### src/rtl/uart_bridge_pkg.sv
// Shared definitions for the UART-to-Avalon-MM bridge.
//   - command codes and the error byte returned for an unknown command
//   - bridge FSM state encoding
//   - status byte bit positions and a helper that builds the status byte
package uart_bridge_pkg;

    localparam logic [7:0] CMD_WR   = 8'h57;
    localparam logic [7:0] CMD_RD   = 8'h52;
    localparam logic [7:0] ERR_BYTE = 8'hEE;

    // Status byte layout: {5'b0, bus_timeout, response[1:0]}
    localparam int unsigned STAT_RESP_LSB = 0;
    localparam int unsigned STAT_BUS_TMO  = 2;

    typedef enum logic [2:0] {
        StIdle,
        StRxAddr,
        StRxData,
        StBusWr,
        StBusRd,
        StTxStatus,
        StTxWait,
        StTxData
    } state_e;

    function automatic logic [7:0] status_byte(input logic bus_tmo, input logic [1:0] resp);
        logic [7:0] s;
        s                        = '0;
        s[STAT_RESP_LSB +: 2]    = resp;
        s[STAT_BUS_TMO]          = bus_tmo;
        return s;
    endfunction

endpackage

### src/rtl/uart_bridge_resp_tx.sv
// Response serializer for the UART bridge.
// Loads a status byte plus 0 or 4 data bytes, then launches one byte per
// send request on data_tx / data_tx_wr (LSB first after the status byte).
// Ports:
//   clk, rst_n        clock, asynchronous active-low reset
//   load              capture load_status / load_data / load_with_data
//   send              launch the next byte (pulses data_tx_wr next cycle)
//   data_tx_ack       previous byte transmitted
//   data_tx           byte to the UART transmitter (registered)
//   data_tx_wr        one-cycle launch pulse (registered)
//   more              bytes remain to be launched
//   done              last byte acknowledged this cycle
module uart_bridge_resp_tx import uart_bridge_pkg::*; (
    input  logic        clk,
    input  logic        rst_n,
    input  logic        load,
    input  logic [7:0]  load_status,
    input  logic [31:0] load_data,
    input  logic        load_with_data,
    input  logic        send,
    input  logic        data_tx_ack,
    output logic [7:0]  data_tx,
    output logic        data_tx_wr,
    output logic        more,
    output logic        done
);

    logic [39:0] buf_q, buf_d;
    logic [2:0]  left_q, left_d;
    logic [7:0]  data_q, data_d;
    logic        wr_q, wr_d;

    always_comb begin
        buf_d  = buf_q;
        left_d = left_q;
        data_d = data_q;
        wr_d   = 1'b0;
        if (load) begin
            buf_d  = {load_data, load_status};
            left_d = load_with_data ? 3'd5 : 3'd1;
        end else if (send) begin
            data_d = buf_q[7:0];
            wr_d   = 1'b1;
            buf_d  = {8'h00, buf_q[39:8]};
            left_d = left_q - 3'd1;
        end
    end

    always_ff @(posedge clk or negedge rst_n) begin
        if (!rst_n) begin
            buf_q  <= '0;
            left_q <= '0;
            data_q <= '0;
            wr_q   <= 1'b0;
        end else begin
            buf_q  <= buf_d;
            left_q <= left_d;
            data_q <= data_d;
            wr_q   <= wr_d;
        end
    end

    assign data_tx    = data_q;
    assign data_tx_wr = wr_q;
    assign more       = (left_q != 3'd0);
    assign done       = data_tx_ack && (left_q == 3'd0);

endmodule

### src/rtl/uart_avl_mm_bridge.sv
// UART-to-Avalon-MM bridge master.
// Parses 0x57 ADDR D0..D3 (write) and 0x52 ADDR (read) frames from the UART
// receiver, issues one 32-bit Avalon-MM transfer, then returns a status byte
// (plus 4 read-data bytes, LSB first) through the UART transmitter. Any other
// command byte is answered with 0xEE.
// Ports:
//   clk, rst_n                         clock, asynchronous active-low reset
//   data_rx/_ready/_ack                UART receive byte handshake
//   data_tx/_wr/_ack                   UART transmit byte handshake
//   avl_mm_*                           Avalon-MM initiator port
//   busy                               FSM is not idle
// Optional: define UART_BRIDGE_BUS_TIMEOUT_EN to abort transfers whose
// waitrequest stays high for BUS_TIMEOUT clocks (status bit2 set).
module uart_avl_mm_bridge import uart_bridge_pkg::*; #(
    parameter int unsigned ADDR_WIDTH  = 8,
    parameter int unsigned RX_TIMEOUT  = 100000,
    parameter int unsigned BUS_TIMEOUT = 1024
) (
    input  logic                  clk,
    input  logic                  rst_n,
    input  logic [7:0]            data_rx,
    input  logic                  data_rx_ready,
    output logic                  data_rx_ack,
    output logic [7:0]            data_tx,
    output logic                  data_tx_wr,
    input  logic                  data_tx_ack,
    output logic [ADDR_WIDTH-1:0] avl_mm_addr,
    output logic                  avl_mm_read,
    input  logic [31:0]           avl_mm_readdata,
    input  logic [1:0]            avl_mm_response,
    output logic                  avl_mm_write,
    output logic [31:0]           avl_mm_writedata,
    output logic [3:0]            avl_mm_byteenable,
    input  logic                  avl_mm_waitrequest,
    output logic                  busy
);

    if (ADDR_WIDTH != 8) begin : g_addr_chk
        $error("uart_avl_mm_bridge: ADDR_WIDTH must be 8");
    end
    if (BUS_TIMEOUT == 0) begin : g_tmo_chk
        $error("uart_avl_mm_bridge: BUS_TIMEOUT must be non-zero");
    end

    localparam int unsigned    RxTmoW    = $clog2(RX_TIMEOUT + 1);
    localparam logic [RxTmoW-1:0] RxTmoLast = RxTmoW'(RX_TIMEOUT - 1);

    state_e                  state_q, state_d;
    logic [ADDR_WIDTH-1:0]   addr_q, addr_d;
    logic [31:0]             wdata_q, wdata_d;
    logic [1:0]              cnt_q, cnt_d;
    logic                    is_rd_q, is_rd_d;
    logic [RxTmoW-1:0]       rx_tmo_q, rx_tmo_d;
    logic                    bus_expired;

    logic        load, load_with_data, tx_send, tx_more, tx_done;
    logic [7:0]  load_status;
    logic [31:0] load_data;

`ifdef UART_BRIDGE_BUS_TIMEOUT_EN
    localparam int unsigned        BusTmoW    = $clog2(BUS_TIMEOUT + 1);
    localparam logic [BusTmoW-1:0] BusTmoLast = BusTmoW'(BUS_TIMEOUT - 1);
    logic [BusTmoW-1:0] bus_tmo_q;

    always_ff @(posedge clk or negedge rst_n) begin
        if (!rst_n) begin
            bus_tmo_q <= '0;
        end else if ((state_q == StBusWr) || (state_q == StBusRd)) begin
            bus_tmo_q <= bus_tmo_q + 1'b1;
        end else begin
            bus_tmo_q <= '0;
        end
    end

    assign bus_expired = (bus_tmo_q == BusTmoLast);
`else
    assign bus_expired = 1'b0;
`endif

    assign data_rx_ack = data_rx_ready &&
                         ((state_q == StIdle) || (state_q == StRxAddr) || (state_q == StRxData));

    always_comb begin
        state_d        = state_q;
        addr_d         = addr_q;
        wdata_d        = wdata_q;
        cnt_d          = cnt_q;
        is_rd_d        = is_rd_q;
        rx_tmo_d       = '0;
        load           = 1'b0;
        load_status    = '0;
        load_data      = '0;
        load_with_data = 1'b0;
        tx_send        = 1'b0;

        if ((state_q == StRxAddr) || (state_q == StRxData)) begin
            rx_tmo_d = data_rx_ack ? '0 : rx_tmo_q + 1'b1;
        end

        unique case (state_q)
            StIdle: begin
                cnt_d = '0;
                if (data_rx_ready) begin
                    if (data_rx == CMD_WR) begin
                        is_rd_d = 1'b0;
                        state_d = StRxAddr;
                    end else if (data_rx == CMD_RD) begin
                        is_rd_d = 1'b1;
                        state_d = StRxAddr;
                    end else begin
                        load        = 1'b1;
                        load_status = ERR_BYTE;
                        state_d     = StTxStatus;
                    end
                end
            end
            StRxAddr: begin
                // An arriving byte takes priority over the idle limit.
                if (data_rx_ready) begin
                    addr_d  = data_rx[ADDR_WIDTH-1:0];
                    state_d = is_rd_q ? StBusRd : StRxData;
                end else if (rx_tmo_q == RxTmoLast) begin
                    state_d = StIdle;
                end
            end
            StRxData: begin
                if (data_rx_ready) begin
                    wdata_d[{cnt_q, 3'b000} +: 8] = data_rx;
                    cnt_d = cnt_q + 2'd1;
                    if (cnt_q == 2'd3) begin
                        state_d = StBusWr;
                    end
                end else if (rx_tmo_q == RxTmoLast) begin
                    state_d = StIdle;
                end
            end
            StBusWr, StBusRd: begin
                if (!avl_mm_waitrequest) begin
                    load           = 1'b1;
                    load_status    = status_byte(1'b0, avl_mm_response);
                    load_data      = avl_mm_readdata;
                    load_with_data = (state_q == StBusRd);
                    state_d        = StTxStatus;
                end else if (bus_expired) begin
                    load           = 1'b1;
                    load_status    = status_byte(1'b1, 2'b00);
                    load_with_data = (state_q == StBusRd);
                    state_d        = StTxStatus;
                end
            end
            StTxStatus: begin
                tx_send = 1'b1;
                state_d = StTxWait;
            end
            StTxWait: begin
                if (tx_done) begin
                    state_d = StIdle;
                end else if (data_tx_ack && tx_more) begin
                    state_d = StTxData;
                end
            end
            StTxData: begin
                tx_send = 1'b1;
                state_d = StTxWait;
            end
            default: state_d = StIdle;
        endcase
    end

    always_ff @(posedge clk or negedge rst_n) begin
        if (!rst_n) begin
            state_q  <= StIdle;
            addr_q   <= '0;
            wdata_q  <= '0;
            cnt_q    <= '0;
            is_rd_q  <= 1'b0;
            rx_tmo_q <= '0;
        end else begin
            state_q  <= state_d;
            addr_q   <= addr_d;
            wdata_q  <= wdata_d;
            cnt_q    <= cnt_d;
            is_rd_q  <= is_rd_d;
            rx_tmo_q <= rx_tmo_d;
        end
    end

    uart_bridge_resp_tx u_resp_tx (
        .clk            (clk),
        .rst_n          (rst_n),
        .load           (load),
        .load_status    (load_status),
        .load_data      (load_data),
        .load_with_data (load_with_data),
        .send           (tx_send),
        .data_tx_ack    (data_tx_ack),
        .data_tx        (data_tx),
        .data_tx_wr     (data_tx_wr),
        .more           (tx_more),
        .done           (tx_done)
    );

    // Strobes decode straight from the state register so reset drops them at once.
    assign avl_mm_read       = (state_q == StBusRd);
    assign avl_mm_write      = (state_q == StBusWr);
    assign avl_mm_byteenable = (avl_mm_read || avl_mm_write) ? 4'hF : 4'h0;
    assign avl_mm_addr       = addr_q;
    assign avl_mm_writedata  = wdata_q;
    assign busy              = (state_q != StIdle);

endmodule

### config.mk
export PLATFORM = ihp-sg13g2
export DESIGN_NAME = uart_avl_mm_bridge
export DESIGN_NICKNAME = d
export VERILOG_FILES = /design/src/rtl/uart_bridge_pkg.sv /design/src/rtl/uart_bridge_resp_tx.sv /design/src/rtl/uart_avl_mm_bridge.sv
export SDC_FILE = /design/constraint.sdc
export NUM_CORES = 1
export LEC_CHECK = 0
export BUFFER_PORTS_ARGS = -buffer_cell sg13g2_buf_4
export CAP_MARGIN = 20
export CORE_UTILIZATION = 40
export CTS_BUF_LIST = sg13g2_buf_4 sg13g2_buf_8
export DETAILED_ROUTE_END_ITERATION = 6
export PLACE_DENSITY_LB_ADDON = 0.15
export SYNTH_ARGS = -nofsm -noshare
export SYNTH_HDL_FRONTEND = slang
export SYNTH_HIERARCHICAL = 1
export SYNTH_SLANG_ARGS = --single-unit
### constraint.sdc
create_clock -name clk -period 3.75 [get_ports clk]
set_clock_uncertainty 0.1 [all_clocks]
set_input_delay 0.5625 -clock clk [delete_from_list [all_inputs] [get_ports clk]]
set_output_delay 0.5625 -clock clk [all_outputs]
set_load 0.005 [all_outputs]
==> results of run 1 <==
layout make-up:
cell class                      count  share of cell area, %
Sequential cell                   115                   43.8
Tie cell                            1                 0.0564
Inverter                           12                  0.522
Clock buffer                       49                   8.98
Clock inverter                     13                  0.550
Multi-Input combinational cell    383                   31.1
Timing Repair Buffer              163                   15.0
sequential cells by signal (all words and copies together) (netlist names):
| register | count |
|---|---|
| avl_mm_addr | 8 |
| avl_mm_writedata | 32 |
| cnt_q | 2 |
| is_rd_q | 1 |
| rx_tmo_q | 17 |
| state_q | 3 |
| u_resp_tx/buf_q | 40 |
| u_resp_tx/data_tx | 8 |
| u_resp_tx/data_tx_wr | 1 |
| u_resp_tx/left_q | 3 |
per-layer routing:
layer | vias to the layer above | GRT usage [%] | wire (um)
Metal1 | 2304 | - | -
Metal2 | 1987 | 15.6 | 9340
Metal3 | 38 | 11.9 | 9300
Metal4 | 0 | 0.0579 | 215
Metal5 | - | 0 | 0
critical path: cells and delay by family:
kind | cells | cell delay [ns]
buf+inv | 5 | 0.62
simple gates | 5 | 0.86
compound gates | 1 | 0.08
worst paths after layout:
kind / start / to / slack (ns) / depth (start not counted)
min reg2reg: u_resp_tx/buf_q[38] / u_resp_tx/buf_q[38] / 0.20 / 2
min: u_resp_tx/buf_q[38] / u_resp_tx/buf_q[38] / 0.20 / 2
max reg2reg: state_q[0] / u_resp_tx/buf_q[36] / 1.77 / 11
max: data_rx[5] / u_resp_tx/buf_q[36] / 1.69 / 11
min in group asynchronous: rst_n / rx_tmo_q[9] / 0.38 / 1
max in group asynchronous: rst_n / state_q[2] / 2.28 / 5
logic make-up (layout without fill, tap and decap cells):
group / Yosys count / count (layout) / share of synthesized area, %
muxes: 48 / 48 / 8.55
and+or+nand+nor: 214 / 214 / 18.8
xor gates and xnor gates: 15 / 15 / 2.14
DFF: 115 / 115 / 55.3
AOI/OAI and AO/OA: 106 / 106 / 9.83
buffers and inverters: 48 / 237 / 5.31
other: 1 / 1 / 0.0713
layout by cell type (no fill, tap or decap), types with 11 or more instances in the layout:
cell type	n
dfrbpq_1	115
buf_4	103
buf_1	60
nand2_1	54
o21ai_1	51
buf_8	49
mux2_1	48
a21oi_1	44
and2_1	38
nor2b_1	36
nor2_1	25
inv_1	24
nand2b_1	16
xor2_1	11
power by group through the flow:
stage / Combinational [mW] / Clock, mW / Sequential (mW)
after global routing: 1.22 / 1.48 / 2.43
after global placement: 1.10 / 0 / 2.41
after CTS: 1.12 / 1.41 / 2.40
after floorplan: 0.715 / 0 / 2.35
after detailed placement: 1.11 / 0 / 2.41
final: 1.11 / 1.40 / 2.39
==> insert_results.sql, run 1 <==
INSERT INTO impl_metrics (metric_group, metric, value, unit) VALUES
('run_status', 'result_of_the_run', 'complete, but fails checks', ''),
('run_status', 'violations_in_the_final_reports', 'fanout limit', ''),
('critical_path', 'critical_path_peak_fanout', '7', ''),
('timing', 'finalWorstPathRequiredPeriod', '2.06', 'ns'),
('timing', 'rsz0062_at_grt', 'no', ''),
('yosys', 'yosys_most_used_dff', 'dfrbpq_1', ''),
('grt', 'grt_first_pass_wirelength', '30200', 'um'),
('clocking', 'clkLatencyLatePin', '0.30', 'ns'),
('grt', 'largest_net_degree_at_the_start_of_global_routing', '17', ''),
('floorplanning', 'core_region_area', '0.0246', 'mm2'),
('critical_path', 'crit_path_cell_trace', 'buf_4 -> nand2b_1 -> nor4_1 -> nor2_1 -> or2_1 -> buf_1 -> buf_1 -> buf_1 -> buf_1 -> nand2b_1 -> o21ai_1', ''),
('yosys', 'netlist_top_cells_count', '115 x dfrbpq_1, 54 x nand2_1, 51 x o21ai_1', ''),
('routing', 'vias_per_cell', '5.88', ''),
('routing', 'postRouteAntennaNets', '0', ''),
('clocking', 'worst_setup_hold_path_clk_slew', '0.02', 'ns'),
('routing', 'drt_iter0_markers', '209', ''),
('critical_path', 'crit_path_max_incr_delay', '0.25', 'ns'),
('clocking', 'clock_path_buffers', '3', ''),
('grt', 'globalRouteOverflowTotal', '0', ''),
('clocking', 'cts_root_buffer', 'buf_8', ''),
('placed_design', 'gp_congestion', '0.537', ''),
('placed_design', 'hpwl', '14100', 'um'),
('clocking', 'cts.sink_count', '115', ''),
('finish', 'final_core_utilization', '52.3', '%'),
('placed_design', 'pre_cts_ws', '1.37', 'ns'),
('yosys', 'synth-seq-cells', '115', ''),
('finish', 'finish.cell_count_without_fillers', '736', ''),
('timing', 'max_clock_freq', '0.485', 'GHz'),
('routing', 'routed-via-count', '4329', ''),
('hold_path', 'timing.hold.worst.class', 'flip-flop to flip-flop', ''),
('finish', 'fin_area', '0.0129', 'mm2'),
('critical_path', 'slowest_stage', 'nor4_1', ''),
('pwr', 'seq_power_share', '48.8', '%'),
('floorplanning', 'tapcells_inserted', '0', ''),
('timing', 'slew_of_the_pin_with_the_lowest_slew_margin', '0.498', 'ns'),
('routing', 'post_drt_wl_per_cell', '25.6', 'um'),
('clocking', 'tritoncts', 'done', ''),
('timing', 'finalHoldViolations', '0', ''),
('critical_path', 'timing_worst_setup_path_type', 'primary input to flip-flop', ''),
('grt', 'grt_antenna_before_repair', '0', ''),
('timing', 'drv_fanout', '1', ''),
('yosys', 'average_instance_area_after_synthesis', '18.6', 'um2'),
('grt', 'grt_pass1_vias', '4632', ''),
('floorplanning', 'ioPinCount', '104', ''),
('finish', 'drive_gt1_share', '22.1', '%'),
('timing', 'setup_total_negative_slack', '0', 'ns'),
('finish', 'layout-area-overhead-vs-synth', '26.3', '%'),
('timing', 'timing_max_transition_violations_final', '0', ''),
('critical_path', 'critical_path_required', '3.82', 'ns'),
('yosys', 'synthesis.nets', '594', ''),
('clocking', 'numCtsBuffers', '49', ''),
('clocking', 'h-tree-depth', '5', ''),
('yosys', 'syn-cell-area', '0.0102', 'mm2'),
('pwr', 'comb_power_share', '22.6', '%'),
('finish', 'numnets_final', '772', ''),
('critical_path', 'timing.critical_path.to_type', 'flip-flop', ''),
('pwr', 'p_total', '4.90', 'mW'),
('placed_design', 'post_dp_cell_area', '0.0116', 'mm2'),
('clocking', 'cts_hold_buffers', '0', ''),
('floorplanning', 'die_h', '195', 'um'),
('job', 'max_cap_violations', '0', ''),
('yosys', 'synth-seq-area-share', '55.3', '%'),
('yosys', 'post_synth_main_area_contributors', 'dfrbpq_1 55%, mux2_1 8.6%, o21ai_1 4.5%', ''),
('placed_design', 'port-buffer-count', '103', ''),
('pwr', 'power.static_leakage', '830', 'nW'),
('timing', 'report.final.setup_viol', '0', ''),
('yosys', 'netlist-cell-type-count', '36', ''),
('yosys', 'post_syn_instances', '547', ''),
('pwr', 'internal_power', '3.82', 'mW'),
('clocking', 'cts_resized', '0', ''),
('finish', 'area.sequential', '0.00563', 'mm2');
Note: power is estimated with default switching activity, not from simulation.
==> run 2, diff against run 1 <==
--- a/config.mk
+++ b/config.mk
@@ -5,6 +5,7 @@
 export SDC_FILE = /design/constraint.sdc
 export NUM_CORES = 1
 export LEC_CHECK = 0
+export ABC_AREA = 1
 export BUFFER_PORTS_ARGS = -buffer_cell sg13g2_buf_4
 export CAP_MARGIN = 20
 export CORE_UTILIZATION = 40
==> constraint.sdc (replaced) <==
create_clock -name clk -period 1.8 [get_ports clk]
set_clock_uncertainty 0.1 [all_clocks]
set_input_delay 0.27 -clock clk [delete_from_list [all_inputs] [get_ports clk]]
set_output_delay 0.27 -clock clk [all_outputs]
set_load 0.005 [all_outputs]
==> run 2 against run 1 <==
  * The flow still finishes with violations (fanout limit)
  * Cell area is 0.93% higher
  * Worst hold slack worse by 0.11 ns
  * Combinational power is 130% higher
  * Global-route usage up 0.46 points
  * Clock power increased by 110%
  * First-iteration DRC count shrank 32%
  * Critical path depth fell by 5
  * Critical path type is now flip-flop to primary output
  * Largest power group unchanged
  * Highest routed layer unchanged
==> insert_results.sql, run 2 <==
INSERT INTO impl_metrics (metric_group, metric, value, unit) VALUES
('yosys', 'netlist.area_leader.share', '57.5', '%'),
('yosys', 'netlist-cell-type-count', '27', ''),
('yosys', 'synth-seq-cells', '115', ''),
('run_status', 'result_of_the_run', 'complete, but fails checks', ''),
('yosys', 'yosys_most_used_dff', 'dfrbpq_1', ''),
('finish', 'layout-area-overhead-vs-synth', '32.5', '%'),
('clocking', 'cts_root_buffer', 'buf_8', ''),
('grt', 'grt_usage', '7.29', '%'),
('finish', 'layout_commonest_cell', 'nand2_1', ''),
('placed_design', 'pre_cts_ws', '-0.105', 'ns'),
('run_status', 'violations_in_the_final_reports', 'fanout limit', ''),
('floorplanning', 'die_w', '192', 'um'),
('placed_design', 'hpwl', '14700', 'um'),
('routing', 'postRouteAntennaNets', '0', ''),
('pwr', 'p_total', '10.4', 'mW'),
('yosys', 'top_count_cell_post_synth', 'nand2_1', ''),
('timing', 'report.final.setup_viol', '0', ''),
('timing', 'timing_max_transition_violations_final', '0', ''),
('clocking', 'clock_path_buffers', '3', ''),
('clocking', 'tritoncts', 'done', ''),
('critical_path', 'crit_arrival', '1.22', 'ns'),
('clocking', 'clkLatencyLatePin', '0.30', 'ns'),
('timing', 'slew_of_the_pin_with_the_lowest_slew_margin', '0.329', 'ns'),
('yosys', 'synth_simple_gate_area_share', '27.2', '%'),
('grt', 'grt_antenna_before_repair', '0', ''),
('pwr', 'power.static_leakage', '793', 'nW'),
('yosys', 'syn-cell-area', '0.00980', 'mm2'),
('finish', 'mostFrequentLayoutCells', '118 x nand2_1, 115 x dfrbpq_1, 103 x buf_4', ''),
('pwr', 'net_switching_power_figure', '2.46', 'mW'),
('clocking', 'numCtsBuffers', '49', ''),
('floorplanning', 'num_rows', '41', ''),
('timing', 'setup_total_negative_slack', '0', 'ns'),
('clocking', 'post_cts.repair.setup_buffers', '0', ''),
('finish', 'drive_gt1_share', '27.5', '%'),
('pwr', 'seq_power_share', '47.0', '%'),
('grt', 'globalRouteOverflowTotal', '0', ''),
('pwr', 'comb_power_share', '24.9', '%'),
('timing', 'worst_slew_margin_rel', '86.9', '%'),
('placed_design', 'gp_congestion', '0.534', ''),
('floorplanning', 'floorplan.die_area', '0.0367', 'mm2'),
('finish', 'largest_register_ffs', '40', ''),
('finish', 'diodes', '0', ''),
('job', 'max_cap_violations', '0', ''),
('hold_path', 'timing.hold.worst.class', 'primary input to async pin', ''),
('grt', 'grt_pass1_vias', '4721', ''),
('pwr', 'clock_group_share_of_total_power', '28.1', '%'),
('yosys', 'synth_compound_gate_area_share', '6.59', '%'),
('floorplanning', 'ioPinCount', '104', ''),
('routing', 'vias_per_cell', '5.43', ''),
('critical_path', 'reg2reg_setup_slack', '0.21', 'ns'),
('yosys', 'post_synth_main_area_contributors', 'dfrbpq_1 57%, nand2_1 8.7%, nand2_2 4.7%', ''),
('finish', 'final_core_utilization', '53.7', '%'),
('timing', 'fin_crit_sh', '88.3', '%'),
('timing', 'rsz0062_at_grt', 'no', ''),
('clocking', 'h-tree-depth', '5', ''),
('floorplanning', 'tapcells_inserted', '0', ''),
('pwr', 'max-vdd-ir-drop', '34100', 'uV'),
('finish', 'area_of_the_multi_input_gates', '0.00348', 'mm2'),
('floorplanning', 'core_region_area', '0.0242', 'mm2'),
('critical_path', 'critical_path_peak_fanout', '8', ''),
('yosys', 'yosys_warnings', '4', ''),
('routing', 'metal3_wirelength', '8780', 'um'),
('critical_path', 'critical_path_required', '1.43', 'ns'),
('pwr', 'power.density', '803', 'mW/mm2'),
('yosys', 'synth_comb_area_leader', 'simple AND/OR/NAND/NOR gates', ''),
('critical_path', 'timing.critical_path.to_type', 'primary output', ''),
('yosys', 'synth-seq-area-share', '57.5', '%'),
('timing', 'drv_fanout', '1', ''),
('floorplanning', 'initial_core_util', '40.5', '%'),
('yosys', 'average_instance_area_after_synthesis', '16.7', 'um2'),
('pwr', 'internal_power', '7.97', 'mW'),
('pwr', 'power_switching_share', '23.6', '%'),
('placed_design', 'port-buffer-count', '103', ''),
('finish', 'numnets_final', '836', ''),
('yosys', 'synthesis.nets', '634', ''),
('routing', 'drt_drc_violations_left', '0', ''),
('timing', 'final.hold.worst_slack', '0.0897', 'ns'),
('finish', 'area.sequential', '0.00563', 'mm2'),
('timing', 'setup_slack', '0.211', 'ns'),
('routing', 'routed-via-count', '4345', ''),
('routing', 'detail_route.first_pass.iterations', '4', ''),
('timing', 'max_clock_freq', '0.629', 'GHz'),
('routing', 'routed_wl', '19300', 'um'),
('grt', 'largest_net_degree_at_the_start_of_global_routing', '17', ''),
('clocking', 'worst_setup_hold_path_clk_slew', '0.02', 'ns'),
('grt', 'grt_first_pass_wirelength', '30500', 'um'),
('routing', 'post_drt_wl_per_cell', '24.2', 'um'),
('yosys', 'post_syn_instances', '587', ''),
('critical_path', 'start_kind', 'flip-flop', ''),
('clocking', 'cts_hold_buffers', '0', ''),
('floorplanning', 'die_h', '192', 'um'),
('yosys', 'yosys-mux-area-fraction', '1.48', '%'),
('timing', 'finalWorstPathRequiredPeriod', '1.59', 'ns'),
('clocking', 'cts.sink_count', '115', ''),
('finish', 'regMostFlops', 'u_resp_tx/buf_q', ''),
('yosys', 'post-synth-top-area-cell', 'dfrbpq_1', ''),
('finish', 'nFillCells', '1360', ''),
('critical_path', 'timing_worst_setup_path_type', 'flip-flop to primary output', ''),
('routing', 'wl_metal2', '10500', 'um'),
('timing', 'finalHoldViolations', '0', ''),
('routing', 'drt_iter0_markers', '143', ''),
('yosys', 'netlist_top_cells_count', '118 x nand2_1, 115 x dfrbpq_1, 53 x inv_1', ''),
('routing', 'metal4RoutedLength', '93', 'um'),
('yosys', 'xor_xnor_share_of_the_synthesized_area', '0.148', '%'),
('clocking', 'cts_resized', '0', '');
-- run 2: cell types whose count changed in the layout (fill, tap and decap cells not counted), sizes merged, moves of 11 or more --
cell	change
buf	+15
nand2	+105
a21oi	-28
mux2	-40
xor2	-11
inv	+43
nor3	+18
nand2b	-17
nand3	+30
and2	-36
-- run 2: final cells by class --
type | count | area share (%)
flip-flops and latches | 115 | 43.4
multi-input cells | 389 | 26.8
inverters | 55 | 2.50
clock inverters | 13 | 0.545
repair buffers | 178 | 17.8
clock buffers | 49 | 8.90
tie cells | 1 | 0.0559
-- run 2: final timing paths --
path,endpoint,from,cells past startpoint
setup / recovery,avl_mm_byteenable[2],state_q[0],6
hold / removal,u_resp_tx/buf_q[30],rst_n,1
setup reg to reg,avl_mm_writedata[22],state_q[1],7
hold reg to reg,u_resp_tx/buf_q[35],u_resp_tx/buf_q[35],2
max in group asynchronous,u_resp_tx/data_tx[6],rst_n,3
min in group clk,u_resp_tx/buf_q[35],avl_mm_readdata[27],4
-- run 2: cells by family after synthesis --
| logic type | after synthesis |
|---|---|
| simple gates | 310 |
| xor+xnor | 1 |
| other cells | 1 |
| mux | 8 |
| compound gates | 70 |
| buf+inv | 82 |
| flops | 115 |
-- run 2: worst max-delay path: stages, from the launching register on --
cell      delay [ns]
dfrbpq_1        0.26
nand2_1         0.11
nor2_1          0.12
nor2_1          0.09
inv_1           0.05
buf_1           0.16
buf_4           0.14
-- run 2: power groups by stage --
stage | clock, mW | combinational (mW) | sequential [mW]
6_report | 2.93 | 2.60 | 4.91
5_1_grt | 3.10 | 2.87 | 4.97
4_1_cts | 2.97 | 2.64 | 4.91
3_5_place_dp | 0 | 2.63 | 4.93
3_3_place_gp | 0 | 2.58 | 4.93
2_1_floorplan | 0 | 1.40 | 4.84
-- run 2: routing by layer --
metal | share of wire (%) | vias up | global-route usage, %
Metal1 | - | 2388 | -
Metal4 | 0.48 | 0 | 0
Metal3 | 45 | 25 | 12.1
Metal2 | 54 | 1932 | 17.6
Metal5 | 0 | - | 0
-- run 2: metrics by stage --
stage	instance area, um2	std cells
after floorplan	9800	587
after global placement	11800	738
after detailed placement	11800	738
after CTS	13000	800
after global routing	13000	800
final	13000	800
==> run 3, diff against run 2 <==
--- a/config.mk
+++ b/config.mk
@@ -12,6 +12,7 @@
 export CTS_BUF_LIST = sg13g2_buf_4 sg13g2_buf_8
 export DETAILED_ROUTE_END_ITERATION = 6
 export PLACE_DENSITY_LB_ADDON = 0.15
+export REMOVE_ABC_BUFFERS = 1
 export SYNTH_ARGS = -nofsm -noshare
 export SYNTH_HDL_FRONTEND = slang
 export SYNTH_HIERARCHICAL = 1
==> run 3 against run 2 <==
  * The run still ends with fanout limit unresolved
  * Non-clock buffer count decreased by 2
  * Power decreased by 1.9%
  * Clock power about the same
  * Critical path depth increased by 4
  * Fmax decreased by 2.0%
  * Cell area decreased by 0.87%
  * Via count increased by 4.0%
  * Sequential share of layout area increased by 0.38 points
  * Cell count decreased by 0.25%
  * Utilization decreased by 0.47 points
==> insert_results.sql, run 3 (same netlist as run 2, synthesis figures left out) <==
INSERT INTO impl_metrics (metric_group, metric, value, unit) VALUES
('run_status', 'result_of_the_run', 'complete, but fails checks', ''),
('run_status', 'violations_in_the_final_reports', 'fanout limit', ''),
('timing', 'rsz0062_at_grt', 'yes', ''),
('floorplanning', 'die_h', '192', 'um'),
('finish', 'final_core_utilization', '53.3', '%'),
('grt', 'grt_usage', '7.20', '%'),
('clocking', 'cts_root_buffer', 'buf_8', ''),
('floorplanning', 'num_rows', '41', ''),
('placed_design', 'pre_cts_ws', '-0.0539', 'ns'),
('placed_design', 'gp_congestion', '0.507', ''),
('grt', 'grt_first_pass_wirelength', '30600', 'um'),
('timing', 'setup_total_negative_slack', '0', 'ns'),
('clocking', 'numCtsBuffers', '49', ''),
('finish', 'drive_gt1_share', '27.6', '%'),
('timing', 'timing_max_transition_violations_final', '0', ''),
('timing', 'worst_slew_margin_rel', '88.1', '%'),
('job', 'max_cap_violations', '0', ''),
('clocking', 'tritoncts', 'done', ''),
('placed_design', 'port-buffer-count', '103', ''),
('clocking', 'clkLatencyLatePin', '0.30', 'ns'),
('finish', 'diodes', '0', ''),
('clocking', 'clock_path_buffers', '3', ''),
('clocking', 'h-tree-depth', '5', ''),
('pwr', 'max-vdd-ir-drop', '19900', 'uV'),
('floorplanning', 'tapcells_inserted', '0', ''),
('finish', 'layout_commonest_cell', 'nand2_1', ''),
('timing', 'finalWorstPathRequiredPeriod', '1.62', 'ns'),
('hold_path', 'timing.hold.worst.class', 'primary input to flip-flop', ''),
('timing', 'fin_crit_sh', '90.1', '%'),
('timing', 'report.final.setup_viol', '0', ''),
('critical_path', 'reg2reg_from', 'rx_tmo_q[0]', ''),
('routing', 'drt_drc_violations_left', '0', ''),
('finish', 'layout-area-overhead-vs-synth', '31.4', '%'),
('routing', 'routed-via-count', '4517', ''),
('routing', 'drt_iter0_markers', '275', ''),
('routing', 'metal3_wirelength', '8960', 'um'),
('floorplanning', 'floorplan.die_area', '0.0367', 'mm2'),
('grt', 'grt_pass1_vias', '4882', ''),
('grt', 'globalRouteOverflowTotal', '0', ''),
('critical_path', 'reg2reg_setup_slack', '0.18', 'ns'),
('timing', 'drv_fanout', '1', ''),
('critical_path', 'r2r_cells', '10', ''),
('clocking', 'worst_setup_hold_path_clk_slew', '0.02', 'ns'),
('routing', 'routed_wl', '18900', 'um'),
('timing', 'setup_slack', '0.178', 'ns'),
('critical_path', 'start_kind', 'flip-flop', ''),
('finish', 'largest_register_ffs', '40', ''),
('routing', 'postRouteAntennaNets', '0', ''),
('finish', 'regMostFlops', 'u_resp_tx/buf_q', ''),
('clocking', 'cts.sink_count', '115', ''),
('placed_design', 'hpwl', '14300', 'um'),
('finish', 'mostFrequentLayoutCells', '118 x nand2_1, 115 x dfrbpq_1, 106 x buf_4', ''),
('critical_path', 'critical_path_peak_fanout', '4', ''),
('finish', 'numnets_final', '834', ''),
('critical_path', 'critPathLaunch', 'rx_tmo_q[0]', ''),
('pwr', 'power.density', '795', 'mW/mm2'),
('clocking', 'cts_hold_buffers', '0', ''),
('critical_path', 'critPathCapture', 'rx_tmo_q[16]', ''),
('timing', 'slew_of_the_pin_with_the_lowest_slew_margin', '0.299', 'ns'),
('routing', 'detail_route.first_pass.iterations', '4', ''),
('critical_path', 'r2r-end', 'rx_tmo_q[16]', ''),
('critical_path', 'crit_arrival', '1.70', 'ns'),
('floorplanning', 'die_w', '192', 'um'),
('floorplanning', 'ioPinCount', '104', ''),
('finish', 'nFillCells', '1374', ''),
('grt', 'largest_net_degree_at_the_start_of_global_routing', '17', ''),
('critical_path', 'timing.critical_path.to_type', 'flip-flop', ''),
('pwr', 'p_total', '10.2', 'mW'),
('critical_path', 'timing_worst_setup_path_type', 'flip-flop to flip-flop', ''),
('routing', 'post_drt_wl_per_cell', '23.7', 'um'),
('hold_path', 'min_delay_path_depth', '4', ''),
('routing', 'vias_per_cell', '5.66', ''),
('floorplanning', 'core_region_area', '0.0242', 'mm2'),
('grt', 'grt_antenna_before_repair', '0', ''),
('routing', 'wl_metal2', '9540', 'um'),
('timing', 'max_clock_freq', '0.617', 'GHz'),
('routing', 'metal4RoutedLength', '428', 'um'),
('floorplanning', 'initial_core_util', '40.5', '%'),
('timing', 'finalHoldViolations', '0', ''),
('critical_path', 'critical_path_required', '1.88', 'ns'),
('pwr', 'power.static_leakage', '797', 'nW');
-- run 3: area by class of cell --
| cell class | count | area, um2 | share of cell area (%) |
|---|---|---|---|
| Clock buffer | 49 | 1160 | 8.98 |
| Clock inverter | 13 | 70.8 | 0.550 |
| Inverter | 55 | 325 | 2.52 |
| Multi-Input combinational cell | 389 | 3470 | 27.0 |
| Sequential cell | 115 | 5630 | 43.8 |
| Tie cell | 1 | 7.26 | 0.0564 |
| Timing Repair Buffer | 176 | 2210 | 17.2 |
-- run 3: worst min-delay path by stage --
stage	startpoint	to	slack (ns)
5_1_grt	avl_mm_readdata[29]	u_resp_tx/buf_q[37]	0.09
6_report	avl_mm_readdata[25]	u_resp_tx/buf_q[33]	0.11
4_1_cts	avl_mm_readdata[29]	u_resp_tx/buf_q[37]	0.08
2_1_floorplan	rx_tmo_q[0]	rx_tmo_q[0]	0.16
3_5_place_dp	u_resp_tx/buf_q[34]	u_resp_tx/buf_q[34]	0.18
3_3_place_gp	rx_tmo_q[0]	rx_tmo_q[0]	0.17
-- run 3: routing by layer --
metal | part of all wire (%) | GRT usage [%] | up-vias
Metal1 | - | - | 2405
Metal2 | 50 | 17.2 | 2043
Metal3 | 47 | 12.0 | 69
Metal4 | 2.3 | 0.0853 | 0
Metal5 | 0 | 0 | -
-- run 3: power by group --
| group | switching [mW] | internal [mW] |
|---|---|---|
| Clock | 0.918 | 2.01 |
| Sequential | 0.326 | 4.57 |
| Combinational | 1.18 | 1.24 |
| Total | 2.42 | 7.82 |
-- run 3: repair_timing --
item                                    in CTS  in global routing
setup buffers                                0                  1
endpoints found under the setup margin       0                  6
gates resized for setup                      0                  1
endpoints found under the hold margin        0                  0
-- run 3: through the flow --
step                      std cells  hold WS [ns]  cell area (um2)
after floorplan                 560         0.158             9440
after global placement          735         0.168            11600
after detailed placement        735         0.179            11600
after CTS                       797        0.0849            12900
after global routing            798        0.0891            12900
final                           798         0.105            12900
-- run 3: worst max-delay path, cell delays in order, from the launching register on --
cell,delay (ns)
dfrbpq_1,0.20
nand2_2,0.08
nor3_2,0.13
nand4_1,0.20
nor3_2,0.12
nand4_1,0.15
buf_4,0.12
nor3_2,0.12
nand3_1,0.14
nand2b_2,0.05
nor2b_2,0.09
